--- src/rtl/rec_tran.sv ---
// rec_tran: serial frame receiver. Hunts for the 6-byte FAS on the incoming line, then
// deserializes the payload bytes. With ARQ enabled it waits for the downstream frame check
// and returns a start/result/stop acknowledgement on the ACK line.
module rec_tran #(
    parameter int unsigned FRAME_BYTES = 4165,
    parameter int unsigned BAUD_DIV    = 20,
    parameter int unsigned SAMPLE_PT   = 9
) (
    input  logic       i_clk,
    input  logic       i_rst,
    input  logic       i_sclk_en_16_x_baud,
    input  logic       i_otn_rx_data,
    output logic [7:0] o_frame_data,
    output logic       o_frame_data_valid,
    output logic       o_frame_data_fas,
    input  logic       i_frame_check_done,
    input  logic       i_frame_check_ok,
    output logic       o_otn_tx_ack,
    output logic       o_frame_lock,
    input  logic       i_arq_en
);

    // FAS bytes F6,F6,F6,28,28,28 received LSB first; first byte lands in bits [7:0].
    localparam logic [47:0] FAS_PATTERN = 48'h2828_28F6_F6F6;
    localparam logic [4:0]  BIT_LAST    = 5'(BAUD_DIV - 1);
    localparam logic [4:0]  SAMPLE_AT   = 5'(SAMPLE_PT);
    localparam logic [12:0] LAST_BYTE   = 13'(FRAME_BYTES - 7);

    typedef enum logic [2:0] {
        StHunt,
        StReceive,
        StCheckWait,
        StAckStart,
        StAckBit,
        StAckStop
    } state_e;

    state_e      r_state;
    state_e      w_state_next;

    logic        r_rx_meta;
    logic        r_rx_sync;
    logic        r_rx_last;
    logic [4:0]  r_rx_timer;
    logic [4:0]  r_tx_timer;
    logic [47:0] r_hunt_sr;
    logic [7:0]  r_byte_sr;
    logic [2:0]  r_bit_cnt;
    logic [12:0] r_byte_cnt;
    logic        r_ok;
    logic        r_ack;
    logic [7:0]  r_frame_data;
    logic        r_frame_valid;
    logic        r_frame_fas;

    logic        w_rx_edge;
    logic        w_sample;
    logic [47:0] w_hunt_shift;
    logic [7:0]  w_byte_shift;
    logic        w_fas_hit;
    logic        w_byte_done;
    logic        w_frame_end;
    logic        w_tx_wrap;
    logic        w_in_ack;
    logic        w_ack_next;

    assign w_rx_edge    = i_sclk_en_16_x_baud && (r_rx_sync != r_rx_last);
    assign w_sample     = i_sclk_en_16_x_baud && (r_rx_timer == SAMPLE_AT);
    assign w_hunt_shift = {r_rx_sync, r_hunt_sr[47:1]};
    assign w_byte_shift = {r_rx_sync, r_byte_sr[7:1]};
    assign w_fas_hit    = (r_state == StHunt) && w_sample && (w_hunt_shift == FAS_PATTERN);
    assign w_byte_done  = (r_state == StReceive) && w_sample && (r_bit_cnt == 3'd7);
    assign w_frame_end  = w_byte_done && (r_byte_cnt == LAST_BYTE);
    assign w_tx_wrap    = i_sclk_en_16_x_baud && (r_tx_timer == BIT_LAST);
    assign w_in_ack     = (r_state == StAckStart) || (r_state == StAckBit)
                          || (r_state == StAckStop);

    assign o_frame_data       = r_frame_data;
    assign o_frame_data_valid = r_frame_valid;
    assign o_frame_data_fas   = r_frame_fas;
    assign o_otn_tx_ack       = r_ack;
    assign o_frame_lock       = (r_state == StReceive);

    // Line synchronizer; r_rx_last is the synchronized bit as seen at the previous enable.
    always_ff @(posedge i_clk) begin
        if (i_rst) begin
            r_rx_meta <= 1'b0;
            r_rx_sync <= 1'b0;
            r_rx_last <= 1'b0;
        end else begin
            r_rx_meta <= i_otn_rx_data;
            r_rx_sync <= r_rx_meta;
            if (i_sclk_en_16_x_baud) begin
                r_rx_last <= r_rx_sync;
            end
        end
    end

    // Rx bit timer: free-running per bit, re-phased on every line transition.
    always_ff @(posedge i_clk) begin
        if (i_rst) begin
            r_rx_timer <= 5'd0;
        end else if (i_sclk_en_16_x_baud) begin
            if (w_rx_edge || (r_rx_timer == BIT_LAST)) begin
                r_rx_timer <= 5'd0;
            end else begin
                r_rx_timer <= r_rx_timer + 5'd1;
            end
        end
    end

    // Next-state and ACK line value for the state being entered.
    always_comb begin
        w_state_next = r_state;
        w_ack_next   = 1'b1;
        unique case (r_state)
            StHunt:      if (w_fas_hit) w_state_next = StReceive;
            StReceive:   if (w_frame_end) w_state_next = i_arq_en ? StCheckWait : StHunt;
            StCheckWait: if (i_frame_check_done) w_state_next = StAckStart;
            StAckStart:  if (w_tx_wrap) w_state_next = StAckBit;
            StAckBit:    if (w_tx_wrap) w_state_next = StAckStop;
            StAckStop:   if (w_tx_wrap) w_state_next = StHunt;
            default:     w_state_next = StHunt;
        endcase
        unique case (w_state_next)
            StAckStart: w_ack_next = 1'b0;
            StAckBit:   w_ack_next = r_ok;
            StAckStop:  w_ack_next = 1'b0;
            default:    w_ack_next = 1'b1;
        endcase
    end

    // State register, ACK line, check result latch and tx bit timer.
    always_ff @(posedge i_clk) begin
        if (i_rst) begin
            r_state    <= StHunt;
            r_ack      <= 1'b1;
            r_ok       <= 1'b0;
            r_tx_timer <= 5'd0;
        end else begin
            r_state <= w_state_next;
            r_ack   <= w_ack_next;
            if ((r_state == StCheckWait) && i_frame_check_done) begin
                r_ok <= i_frame_check_ok;
            end
            // Wrapping at BIT_LAST leaves the timer at 0 for each following ACK state.
            if (!w_in_ack) begin
                r_tx_timer <= 5'd0;
            end else if (i_sclk_en_16_x_baud) begin
                r_tx_timer <= w_tx_wrap ? 5'd0 : r_tx_timer + 5'd1;
            end
        end
    end

    // FAS hunt shift register; held clear outside HUNT so each hunt starts empty.
    always_ff @(posedge i_clk) begin
        if (i_rst) begin
            r_hunt_sr <= 48'd0;
        end else if (r_state != StHunt) begin
            r_hunt_sr <= 48'd0;
        end else if (w_sample) begin
            r_hunt_sr <= w_hunt_shift;
        end
    end

    // Payload deserializer with bit and byte counters, cleared outside RECEIVE.
    always_ff @(posedge i_clk) begin
        if (i_rst) begin
            r_byte_sr  <= 8'd0;
            r_bit_cnt  <= 3'd0;
            r_byte_cnt <= 13'd0;
        end else if (r_state != StReceive) begin
            r_byte_sr  <= 8'd0;
            r_bit_cnt  <= 3'd0;
            r_byte_cnt <= 13'd0;
        end else if (w_sample) begin
            r_byte_sr <= w_byte_shift;
            r_bit_cnt <= r_bit_cnt + 3'd1;
            if (w_byte_done) begin
                r_byte_cnt <= r_byte_cnt + 13'd1;
            end
        end
    end

    // Output byte and one-cycle strobes; the byte holds between strobes.
    always_ff @(posedge i_clk) begin
        if (i_rst) begin
            r_frame_data  <= 8'd0;
            r_frame_valid <= 1'b0;
            r_frame_fas   <= 1'b0;
        end else begin
            r_frame_valid <= w_byte_done;
            r_frame_fas   <= w_fas_hit;
            if (w_byte_done) begin
                r_frame_data <= w_byte_shift;
            end
        end
    end

endmodule

--- config.mk ---
export PLATFORM = ihp-sg13g2
export DESIGN_NAME = rec_tran
export DESIGN_NICKNAME = d
export VERILOG_FILES = /design/src/rtl/rec_tran.sv
export SDC_FILE = /design/constraint.sdc
export NUM_CORES = 1
export LEC_CHECK = 0
export BUFFER_PORTS_ARGS = -buffer_cell sg13g2_buf_4
export CAP_MARGIN = 15
export CORE_UTILIZATION = 38
export CTS_BUF_LIST = sg13g2_buf_16
export CTS_CLUSTER_SIZE = 5
export DETAILED_ROUTE_END_ITERATION = 16
export GPL_ROUTABILITY_DRIVEN = 1
export PLACE_DENSITY = 0.65
export SYNTH_ARGS = -nofsm -noshare
export SYNTH_HDL_FRONTEND = slang
export SYNTH_SLANG_ARGS = --single-unit
--- constraint.sdc ---
create_clock -name i_clk -period 1.4 [get_ports i_clk]
set_clock_uncertainty 0.2 [all_clocks]
set_input_delay 0.21 -clock i_clk [delete_from_list [all_inputs] [get_ports i_clk]]
set_output_delay 0.21 -clock i_clk [all_outputs]
set_load 0.01 [all_outputs]
==> impl_metrics.json, run 1 <==
{
  "status": "finished with violations",
  "failed_checks": "max-fanout violations",
  "place.port_buffers": 18,
  "required_ns": 1.30,
  "final_worst_slack_ns": 0.0547,
  "globalRouteTotalUtil_pct": 5.40,
  "insertion_delay_to_the_later_sink_of_the_worst_skew_pair_ns": 0.21,
  "vias_per_cell": 5.23,
  "ys_dominant_reg_cell": "dfrbpq_1",
  "final-hold-violation-count": 0,
  "antenna_cells_inserted": 0,
  "rsz0062_at_grt": "true",
  "area.growth.synth_to_final_pct": 26.8,
  "p_int_mw": 5.61,
  "worst_pin_slew_ns": 0.201,
  "setup_violations": 0,
  "finalCoreUtilization_pct": 48.9,
  "timing.reg2reg.worst_path_depth": 6,
  "grt_pass1_vias": 3740,
  "leakage_nw": 751,
  "post_layout_cell_count": 691,
  "syn_inst": 510,
  "grt_pass1_wl_um": 21700,
  "tritoncts.num_buffers": 17,
  "rrSetupSlack_ns": 0.05,
  "number_of_antenna_violations_at_the_first_check_in_global_routing": 0,
  "synthesis.area_per_instance_um2": 16.5,
  "die_h_um": 184,
  "min_from": "r_rx_meta",
  "drive_above_1_share_pct": 10.9,
  "finalWirelength_um": 12600,
  "synth.area.top_cells": "dfrbpq_1 (57%), nand2_1 (12%), a21oi_1 (7.4%), nor2_1 (2.9%), xnor2_1 (2.6%)",
  "firstDrtPassIters": 4,
  "crit-reg2reg-launch": "r_rx_timer[4]",
  "dieWidth_um": 184,
  "crit_path_start_kind": "register",
  "crit_type": "reg -> reg",
  "core_mm2": 0.0219,
  "critical_path_arrival_ns": 1.25,
  "fmaxAchievable_mhz": 743,
  "totalNegativeSetupSlack_ns": 0,
  "synth.ff_latch_count": 98,
  "finalWeightedCongestion": 0.436,
  "min_period_over_period_pct": 96.1,
  "power.share.sequential_pct": 58.2,
  "dp_hpwl_um": 9630,
  "switching_share_pct": 14.2,
  "synth_seq_area_share_pct": 57.0,
  "fin_crit_ns": 1.35,
  "hold_slack_ns": 0.0562,
  "h-tree-depth": 4,
  "synth_top_cell_by_area": "dfrbpq_1",
  "placement_cell_area_mm2": 0.00970,
  "route.detailed.drc": 0,
  "ioPinCount": 19,
  "overflow_left_after_global_routing": 0,
  "power-per-cell-area_mw_per_mm2": 611,
  "numPlacedInstances": 657,
  "synth_largest_type_area_fraction_pct": 57.0,
  "drv_fanout": 1,
  "min_path_type": "reg -> reg",
  "grt_max_degree": 17,
  "route.vias.total": 3617,
  "post-place-ws_ns": -0.0746,
  "highest_count_cells_in_the_layout_ignoring_fill_and_taps": "nand2_1 (143), tiehi (98), dfrbpq_1 (96), a21oi_1 (68), buf_1 (40)",
  "number_of_pins_with_negative_max_slew_slack_in_the_final_report": 0,
  "cts.sink_count": 98,
  "clock_tree_root_buffer_cell": "buf_16",
  "num_tap_cells": 0,
  "worstSetupStartpoint": "r_rx_timer[4]",
  "design.die.area_mm2": 0.0338,
  "worst_slew_margin_rel_pct": 92.0,
  "p_switching_mw": 0.926,
  "netlist-cell-type-count": 32,
  "drt_iter0_drc": 147,
  "cts.reportedPaths.clkPinSlew_ns": 0.03,
  "postLayoutCellArea_mm2": 0.0107,
  "wl_per_cell_um": 18.3,
  "starting_utilization_of_the_core_area_pct": 38.6,
  "power_frac_comb_pct": 1.5,
  "cp-end-kind": "register",
  "clock_path_buffers": 2,
  "hold-path-cell-count": 1,
  "detail-route-antenna-nets": 0,
  "netlist_area_mm2": 0.00843,
  "final_common_cell": "nand2_1",
  "floorplan.rows": 39,
  "synth_warnings": 1,
  "cts_tree": "built",
  "design.final.nets": 686,
  "ir_drop_v": 0.0465,
  "post-layout-total-power_mw": 6.53,
  "p_clk_share_pct": 40.4,
  "path_max_fanout": 7,
  "max_cap_violations": 0
}
[Yosys cell counts, drive strengths merged (4+ instances only)]
master / instances
nor2b: 5
nor4: 17
a21oi: 69
xnor2: 15
dfrbpq: 98
nand4: 10
nand2: 143
nand3: 7
xor2: 5
o21ai: 10
buf: 34
nor2: 35
inv: 19
nand2b: 8
nor3: 10
and2: 4
[area by class of cell]
| class | count | area, um^2 |
|---|---|---|
| Inverter | 19 | 103 |
| Fill cell | 1270 | 11200 |
| Multi-Input combinational cell | 358 | 3250 |
| Sequential cell | 98 | 4800 |
| Timing Repair Buffer | 87 | 973 |
| Clock inverter | 14 | 76.2 |
| Clock buffer | 17 | 771 |
| Tie cell | 98 | 711 |
[cells by family after synthesis]
| family | after synthesis | synth area share, % |
|---|---|---|
| and+or+nand+nor | 250 | 24.4 |
| DFF | 98 | 57.0 |
| AOI/OAI and AO/OA | 85 | 9.34 |
| buffers and inverters | 53 | 5.17 |
| xor gates and xnor gates | 20 | 3.44 |
| muxes | 3 | 0.646 |
| other | 1 | 0.0861 |
[power groups by stage]
stage / Sequential [mW] / Clock, mW / Combinational, mW
after floorplan: 3.83 / 0 / 0.0602
after global placement: 3.83 / 0 / 0.0871
after detailed placement: 3.83 / 0 / 0.0872
after CTS: 3.80 / 2.69 / 0.0911
after global routing: 3.80 / 2.78 / 0.112
final: 3.80 / 2.64 / 0.0951
[worst max-delay path, cell delays in order, from the launching register on]
cell	delay (ns)
dfrbpq_1	0.17
nand3b_1	0.14
or3_2	0.23
buf_2	0.13
nor4_1	0.19
xnor2_1	0.13
nor2_1	0.04
[layer usage]
metal,GRT usage (%),routed length [um]
Metal5,0,0
Metal4,0,126
Metal3,8.32,5180
Metal2,13.9,7330
[repair_timing]
item                                   CTS  global route
setup endpoints to repair                0            60
hold buffers                             2             0
endpoints found under the hold margin    2             0
gates resized for setup                  0            19
setup buffers                            0             1
[worst paths after layout]
kind / endpoint
setup / recovery: r_byte_cnt[10]
hold / removal: r_rx_sync
setup reg to reg: r_byte_cnt[10]
hold reg to reg: r_rx_sync
[state kept, by name, indices dropped and copies added, names as in the netlist]
register	count
r_byte_cnt	13
o_otn_tx_ack	1
o_frame_data_fas	1
r_rx_meta	1
r_bit_cnt	3
o_frame_data	8
r_state	3
r_tx_timer	5
r_rx_last	1
r_ok	1
o_frame_data_valid	1
r_rx_timer	5
r_hunt_sr	47
r_byte_sr	7
r_rx_sync	1
No activity file was read; power rests on OpenSTA's default activity.
==> run 2, diff against run 1 <==
Settings changed: RECOVER_POWER from default to 100.
==> run 2 against run 1 <==
Effect of this change: the run still ends with max-fanout violations unresolved; final cell count is the same; clock-buffer cell count stayed put; non-clock buffer count did not move; sequential cell count is the same; critical endpoint unchanged.
==> impl_metrics.json, run 2 (same netlist as run 1, synthesis figures left out) <==
{
  "status": "finished with violations",
  "failed_checks": "max-fanout violations",
  "cts_tree": "built",
  "power_frac_comb_pct": 1.4,
  "die_h_um": 184,
  "final_worst_slack_ns": 0.0605,
  "num_tap_cells": 0,
  "min_period_over_period_pct": 95.7,
  "firstDrtPassIters": 4,
  "highest_count_cells_in_the_layout_ignoring_fill_and_taps": "nand2_1 (143), tiehi (98), dfrbpq_1 (96), a21oi_1 (68), buf_1 (47)",
  "crit_type": "reg -> reg",
  "drt_iter0_drc": 150,
  "h-tree-depth": 4,
  "vias_per_cell": 5.30,
  "finalWeightedCongestion": 0.436,
  "totalNegativeSetupSlack_ns": 0,
  "final_common_cell": "nand2_1",
  "floorplan.rows": 39,
  "post_layout_cell_count": 691,
  "ir_drop_v": 0.0464,
  "switching_share_pct": 14.1,
  "cp-end-kind": "register",
  "largest_register_ffs": 47,
  "finalWirelength_um": 12700,
  "insertion_delay_to_the_later_sink_of_the_worst_skew_pair_ns": 0.21,
  "required_ns": 1.30,
  "p_clk_share_pct": 40.3,
  "crit_path_start_kind": "register",
  "route.detailed.drc": 0,
  "clock_path_buffers": 2,
  "starting_utilization_of_the_core_area_pct": 38.6,
  "antenna_cells_inserted": 0,
  "grt_pass1_vias": 3740,
  "power-per-cell-area_mw_per_mm2": 613,
  "cts.reportedPaths.clkPinSlew_ns": 0.03,
  "power.share.sequential_pct": 58.2,
  "fmaxAchievable_mhz": 747,
  "drive_above_1_share_pct": 8.68,
  "setup_violations": 0,
  "post-place-ws_ns": -0.0746,
  "number_of_inserted_filler_cells_in_the_final_layout": 1275,
  "final-hold-violation-count": 0,
  "globalRouteTotalUtil_pct": 5.40,
  "grt_max_degree": 17,
  "place.port_buffers": 18,
  "design.final.nets": 686,
  "worst_slew_margin_rel_pct": 91.9,
  "tritoncts.num_buffers": 17,
  "leakage_nw": 751,
  "number_of_antenna_violations_at_the_first_check_in_global_routing": 0,
  "number_of_pins_with_negative_max_slew_slack_in_the_final_report": 0,
  "min_path_type": "reg -> reg",
  "rsz0062_at_grt": "true",
  "top_register": "r_hunt_sr",
  "drv_fanout": 1,
  "ioPinCount": 19,
  "core_mm2": 0.0219,
  "cts.sink_count": 98,
  "dp_hpwl_um": 9630,
  "route.vias.total": 3663,
  "p_int_mw": 5.61,
  "numPlacedInstances": 657,
  "path_max_fanout": 7,
  "finalCoreUtilization_pct": 48.7,
  "detail-route-antenna-nets": 0,
  "hold_slack_ns": 0.0571,
  "grt_pass1_wl_um": 21700,
  "fin_crit_ns": 1.34,
  "area.growth.synth_to_final_pct": 26.2,
  "worst_pin_slew_ns": 0.202,
  "wl_per_cell_um": 18.4,
  "p_switching_mw": 0.921,
  "critical_path_arrival_ns": 1.24,
  "clock_tree_root_buffer_cell": "buf_16",
  "design.die.area_mm2": 0.0338,
  "dieWidth_um": 184,
  "overflow_left_after_global_routing": 0,
  "max_cap_violations": 0
}
-- run 2: layer usage --
layer | share of wire, % | wire, um | track usage, %
Metal2 | 58 | 7350 | 13.9
Metal3 | 41 | 5230 | 8.32
Metal4 | 0.90 | 114 | 0
Metal5 | 0.0079 | 1 | 0
-- run 2: power groups by stage --
stage / clock, mW / sequential (mW) / combinational [mW]
after floorplan: 0 / 3.83 / 0.0602
after global placement: 0 / 3.83 / 0.0871
after detailed placement: 0 / 3.83 / 0.0872
after CTS: 2.69 / 3.80 / 0.0911
after global routing: 2.78 / 3.80 / 0.110
final: 2.63 / 3.80 / 0.0937
-- run 2: worst max-delay path, stage by stage (launching register included) --
cell	delay, ns
dfrbpq_1	0.17
nand3b_1	0.14
or3_2	0.23
buf_2	0.13
nor4_1	0.19
xnor2_1	0.13
nor2_1	0.04
-- run 2: through the flow --
stage	power [mW]	instance area (um^2)
final	6.53	10600
after detailed placement	3.92	9700
after global routing	6.69	10600
after floorplan	3.89	9130
after global placement	3.92	9700
after CTS	6.58	10600
-- run 2: cell type report --
| class | instances | area [um^2] | share of cell area (%) |
|---|---|---|---|
| Multi-Input combinational cell | 358 | 3250 | 30.6 |
| Tie cell | 98 | 711 | 6.68 |
| Clock buffer | 17 | 771 | 7.25 |
| Timing Repair Buffer | 87 | 922 | 8.66 |
| Clock inverter | 14 | 76.2 | 0.716 |
| Sequential cell | 98 | 4800 | 45.2 |
| Inverter | 19 | 103 | 0.972 |
-- run 2: what timing repair did --
action | in CTS | in global routing
gates resized for setup | 0 | 19
hold endpoints to repair | 2 | 0
hold buffers | 2 | 0
endpoints found under the setup margin | 0 | 60
setup buffers | 0 | 1
-- run 2: final timing paths --
path,startpoint,end,slack [ns],depth (start not counted)
worst max-delay path,r_rx_timer[4],r_byte_cnt[10],0.06,6
worst min-delay path,r_rx_meta,r_rx_sync,0.06,1
worst max register to register,r_rx_timer[4],r_byte_cnt[10],0.06,6
worst min register to register,r_rx_meta,r_rx_sync,0.06,1
==> run 3, diff against run 2 <==
Settings changed: SETUP_SLACK_MARGIN from default to 0.4.
==> run 3 against run 2 <==
Effect of this change: the run still ends with max-fanout violations unresolved; largest power group unchanged; worst hold slack about the same; setup slack got worse by 0.022 ns; critical path depth unchanged; power increased by 0.22%; sequential cell count unchanged; routed wire length increased by 8.4%; via count increased by 2.4%; critical path type unchanged; sequential power about the same; combinational power increased by 16%; highest routed layer is now Metal4; core utilization increased by 3.4 points; critical endpoint is now r_byte_cnt[12]; final cell count increased by 4.5%; die area unchanged.
==> impl_metrics.json, run 3 (same netlist as run 1, synthesis figures left out) <==
{
  "failed_checks": "max-fanout violations",
  "dp_hpwl_um": 9860,
  "cts.sink_count": 98,
  "fmaxAchievable_mhz": 735,
  "clock_tree_root_buffer_cell": "buf_16",
  "path_max_fanout": 4,
  "crit_type": "reg -> reg",
  "final_common_cell": "nand2_1",
  "design.die.area_mm2": 0.0338,
  "insertion_delay_to_the_later_sink_of_the_worst_skew_pair_ns": 0.22,
  "required_ns": 1.30,
  "number_of_pins_with_negative_max_slew_slack_in_the_final_report": 0,
  "highest_count_cells_in_the_layout_ignoring_fill_and_taps": "nand2_1 (129), tiehi (98), dfrbpq_1 (88), a21oi_1 (62), buf_1 (58)",
  "critical-path-top-delay-family": "simple AND/OR/NAND/NOR gates",
  "min_period_over_period_pct": 97.2,
  "die_h_um": 184,
  "min_path_type": "in -> reg",
  "fin_crit_ns": 1.36,
  "area.growth.synth_to_final_pct": 34.9,
  "routed-wl-metal4_um": 221,
  "post-layout-total-power_mw": 6.54,
  "ioPinCount": 19,
  "detail-route-antenna-nets": 0,
  "setup_violations": 0,
  "core_mm2": 0.0219,
  "wl_metal3_um": 5500,
  "grt_max_degree": 17,
  "critical-path-max-stage-delay_ns": 0.23,
  "top_register": "r_hunt_sr",
  "antenna_cells_inserted": 0,
  "post_layout_cell_count": 722,
  "leakage_nw": 719,
  "drv_fanout": 1,
  "wl_per_cell_um": 19.1,
  "route.vias.total": 3751,
  "max_cap_violations": 0,
  "num_tap_cells": 0,
  "crit_path_start_kind": "register",
  "dieWidth_um": 184,
  "cts.reportedPaths.clkPinSlew_ns": 0.03,
  "critical_path_arrival_ns": 1.26,
  "vias_per_cell": 5.20,
  "route.detailed.drc": 0,
  "tritoncts.num_buffers": 17,
  "place.port_buffers": 18,
  "finalWirelength_um": 13800,
  "final_worst_slack_ns": 0.0387,
  "worst_pin_slew_ns": 0.224,
  "largest_register_ffs": 47,
  "overflow_left_after_global_routing": 0,
  "worstPathBufferInverterCount": 1,
  "globalRouteTotalUtil_pct": 5.72,
  "number_of_antenna_violations_at_the_first_check_in_global_routing": 0,
  "worst_slew_margin_rel_pct": 91.1,
  "drt_iter0_drc": 173,
  "grt_pass1_wl_um": 22700,
  "starting_utilization_of_the_core_area_pct": 38.6,
  "design.final.nets": 717,
  "h-tree-depth": 4,
  "final-hold-violation-count": 0,
  "power-per-cell-area_mw_per_mm2": 575,
  "numPlacedInstances": 655,
  "ir_drop_v": 0.0131,
  "route.layer.metal2.wl_um": 8050,
  "rsz0062_at_grt": "true",
  "crit_path_cell_trace": "nand2b_2 > or3_2 > buf_8 > nor4_2 > nand2_1 > mux2_1",
  "drive_above_1_share_pct": 18.1,
  "post-place-ws_ns": -0.0418,
  "cp-end-kind": "register",
  "floorplan.rows": 39,
  "critPathSlowestCell": "or3_2",
  "clock_path_buffers": 2,
  "cts_tree": "built",
  "firstDrtPassIters": 4,
  "status": "finished with violations",
  "grt_pass1_vias": 3849,
  "finalWeightedCongestion": 0.436
}
-- run 3: changes by cell type in the layout (fill, tap and decap cells not counted), sizes merged --
cell,before,now
dlygate4sd2,8,7
buf,94,126
-- run 3: routing by layer --
layer	vias to the layer above	global-route usage (%)	share of wire, %
Metal4	0	0	1.6
Metal5	-	0	0
Metal3	41	8.68	40
Metal2	1623	14.9	58
Metal1	2087	-	-
-- run 3: worst paths after layout --
check | startpoint | to | slack (ns) | cells past startpoint
setup reg to reg | r_rx_timer[1] | r_byte_cnt[12] | 0.04 | 6
hold reg to reg | r_rx_meta | r_rx_sync | 0.06 | 1
setup / recovery | r_rx_timer[1] | r_byte_cnt[12] | 0.04 | 6
hold / removal | i_frame_check_ok | r_ok | 0.06 | 3
-- run 3: timing repair --
item                                    in CTS  in global routing
endpoints found under the setup margin      96                 96
hold endpoints to repair                     2                  0
gates resized for setup                     63                 35
hold buffers                                 2                  0
pin swaps                                   31                 32
setup buffers                               24                 10
-- run 3: area by class of cell --
cell class	instances	area [um^2]
clock inverters	14	76.2
inverters	19	109
clock buffers	17	771
tie cells	98	711
repair buffers	118	1410
fillers	1223	10500
flip-flops and latches	98	4820
multi-input cells	358	3480
-- run 3: through the flow --
step                hold slack [ns]  setup TNS [ns]  cell area, um^2  util (%)
finish                       0.0574               0            11400      52.0
global placement             0.0523          -0.216             9750      44.6
CTS                          0.0351               0            11200      51.3
detailed placement           0.0552          -0.456             9750      44.6
global route                 0.0185          -0.710            11400      52.0
floorplan                    0.0464               0             9420         -
-- run 3: power breakdown --
part / switching [mW] / internal [mW]
clock network: 0.850 / 1.78
registers: 0.00247 / 3.80
logic: 0.0760 / 0.0325
total: 0.929 / 5.61
-- run 3: tightest hold or removal path, stage by stage --
cell and delay (ns):
buf_4 0.06, mux2_1 0.11, and2_1 0.07
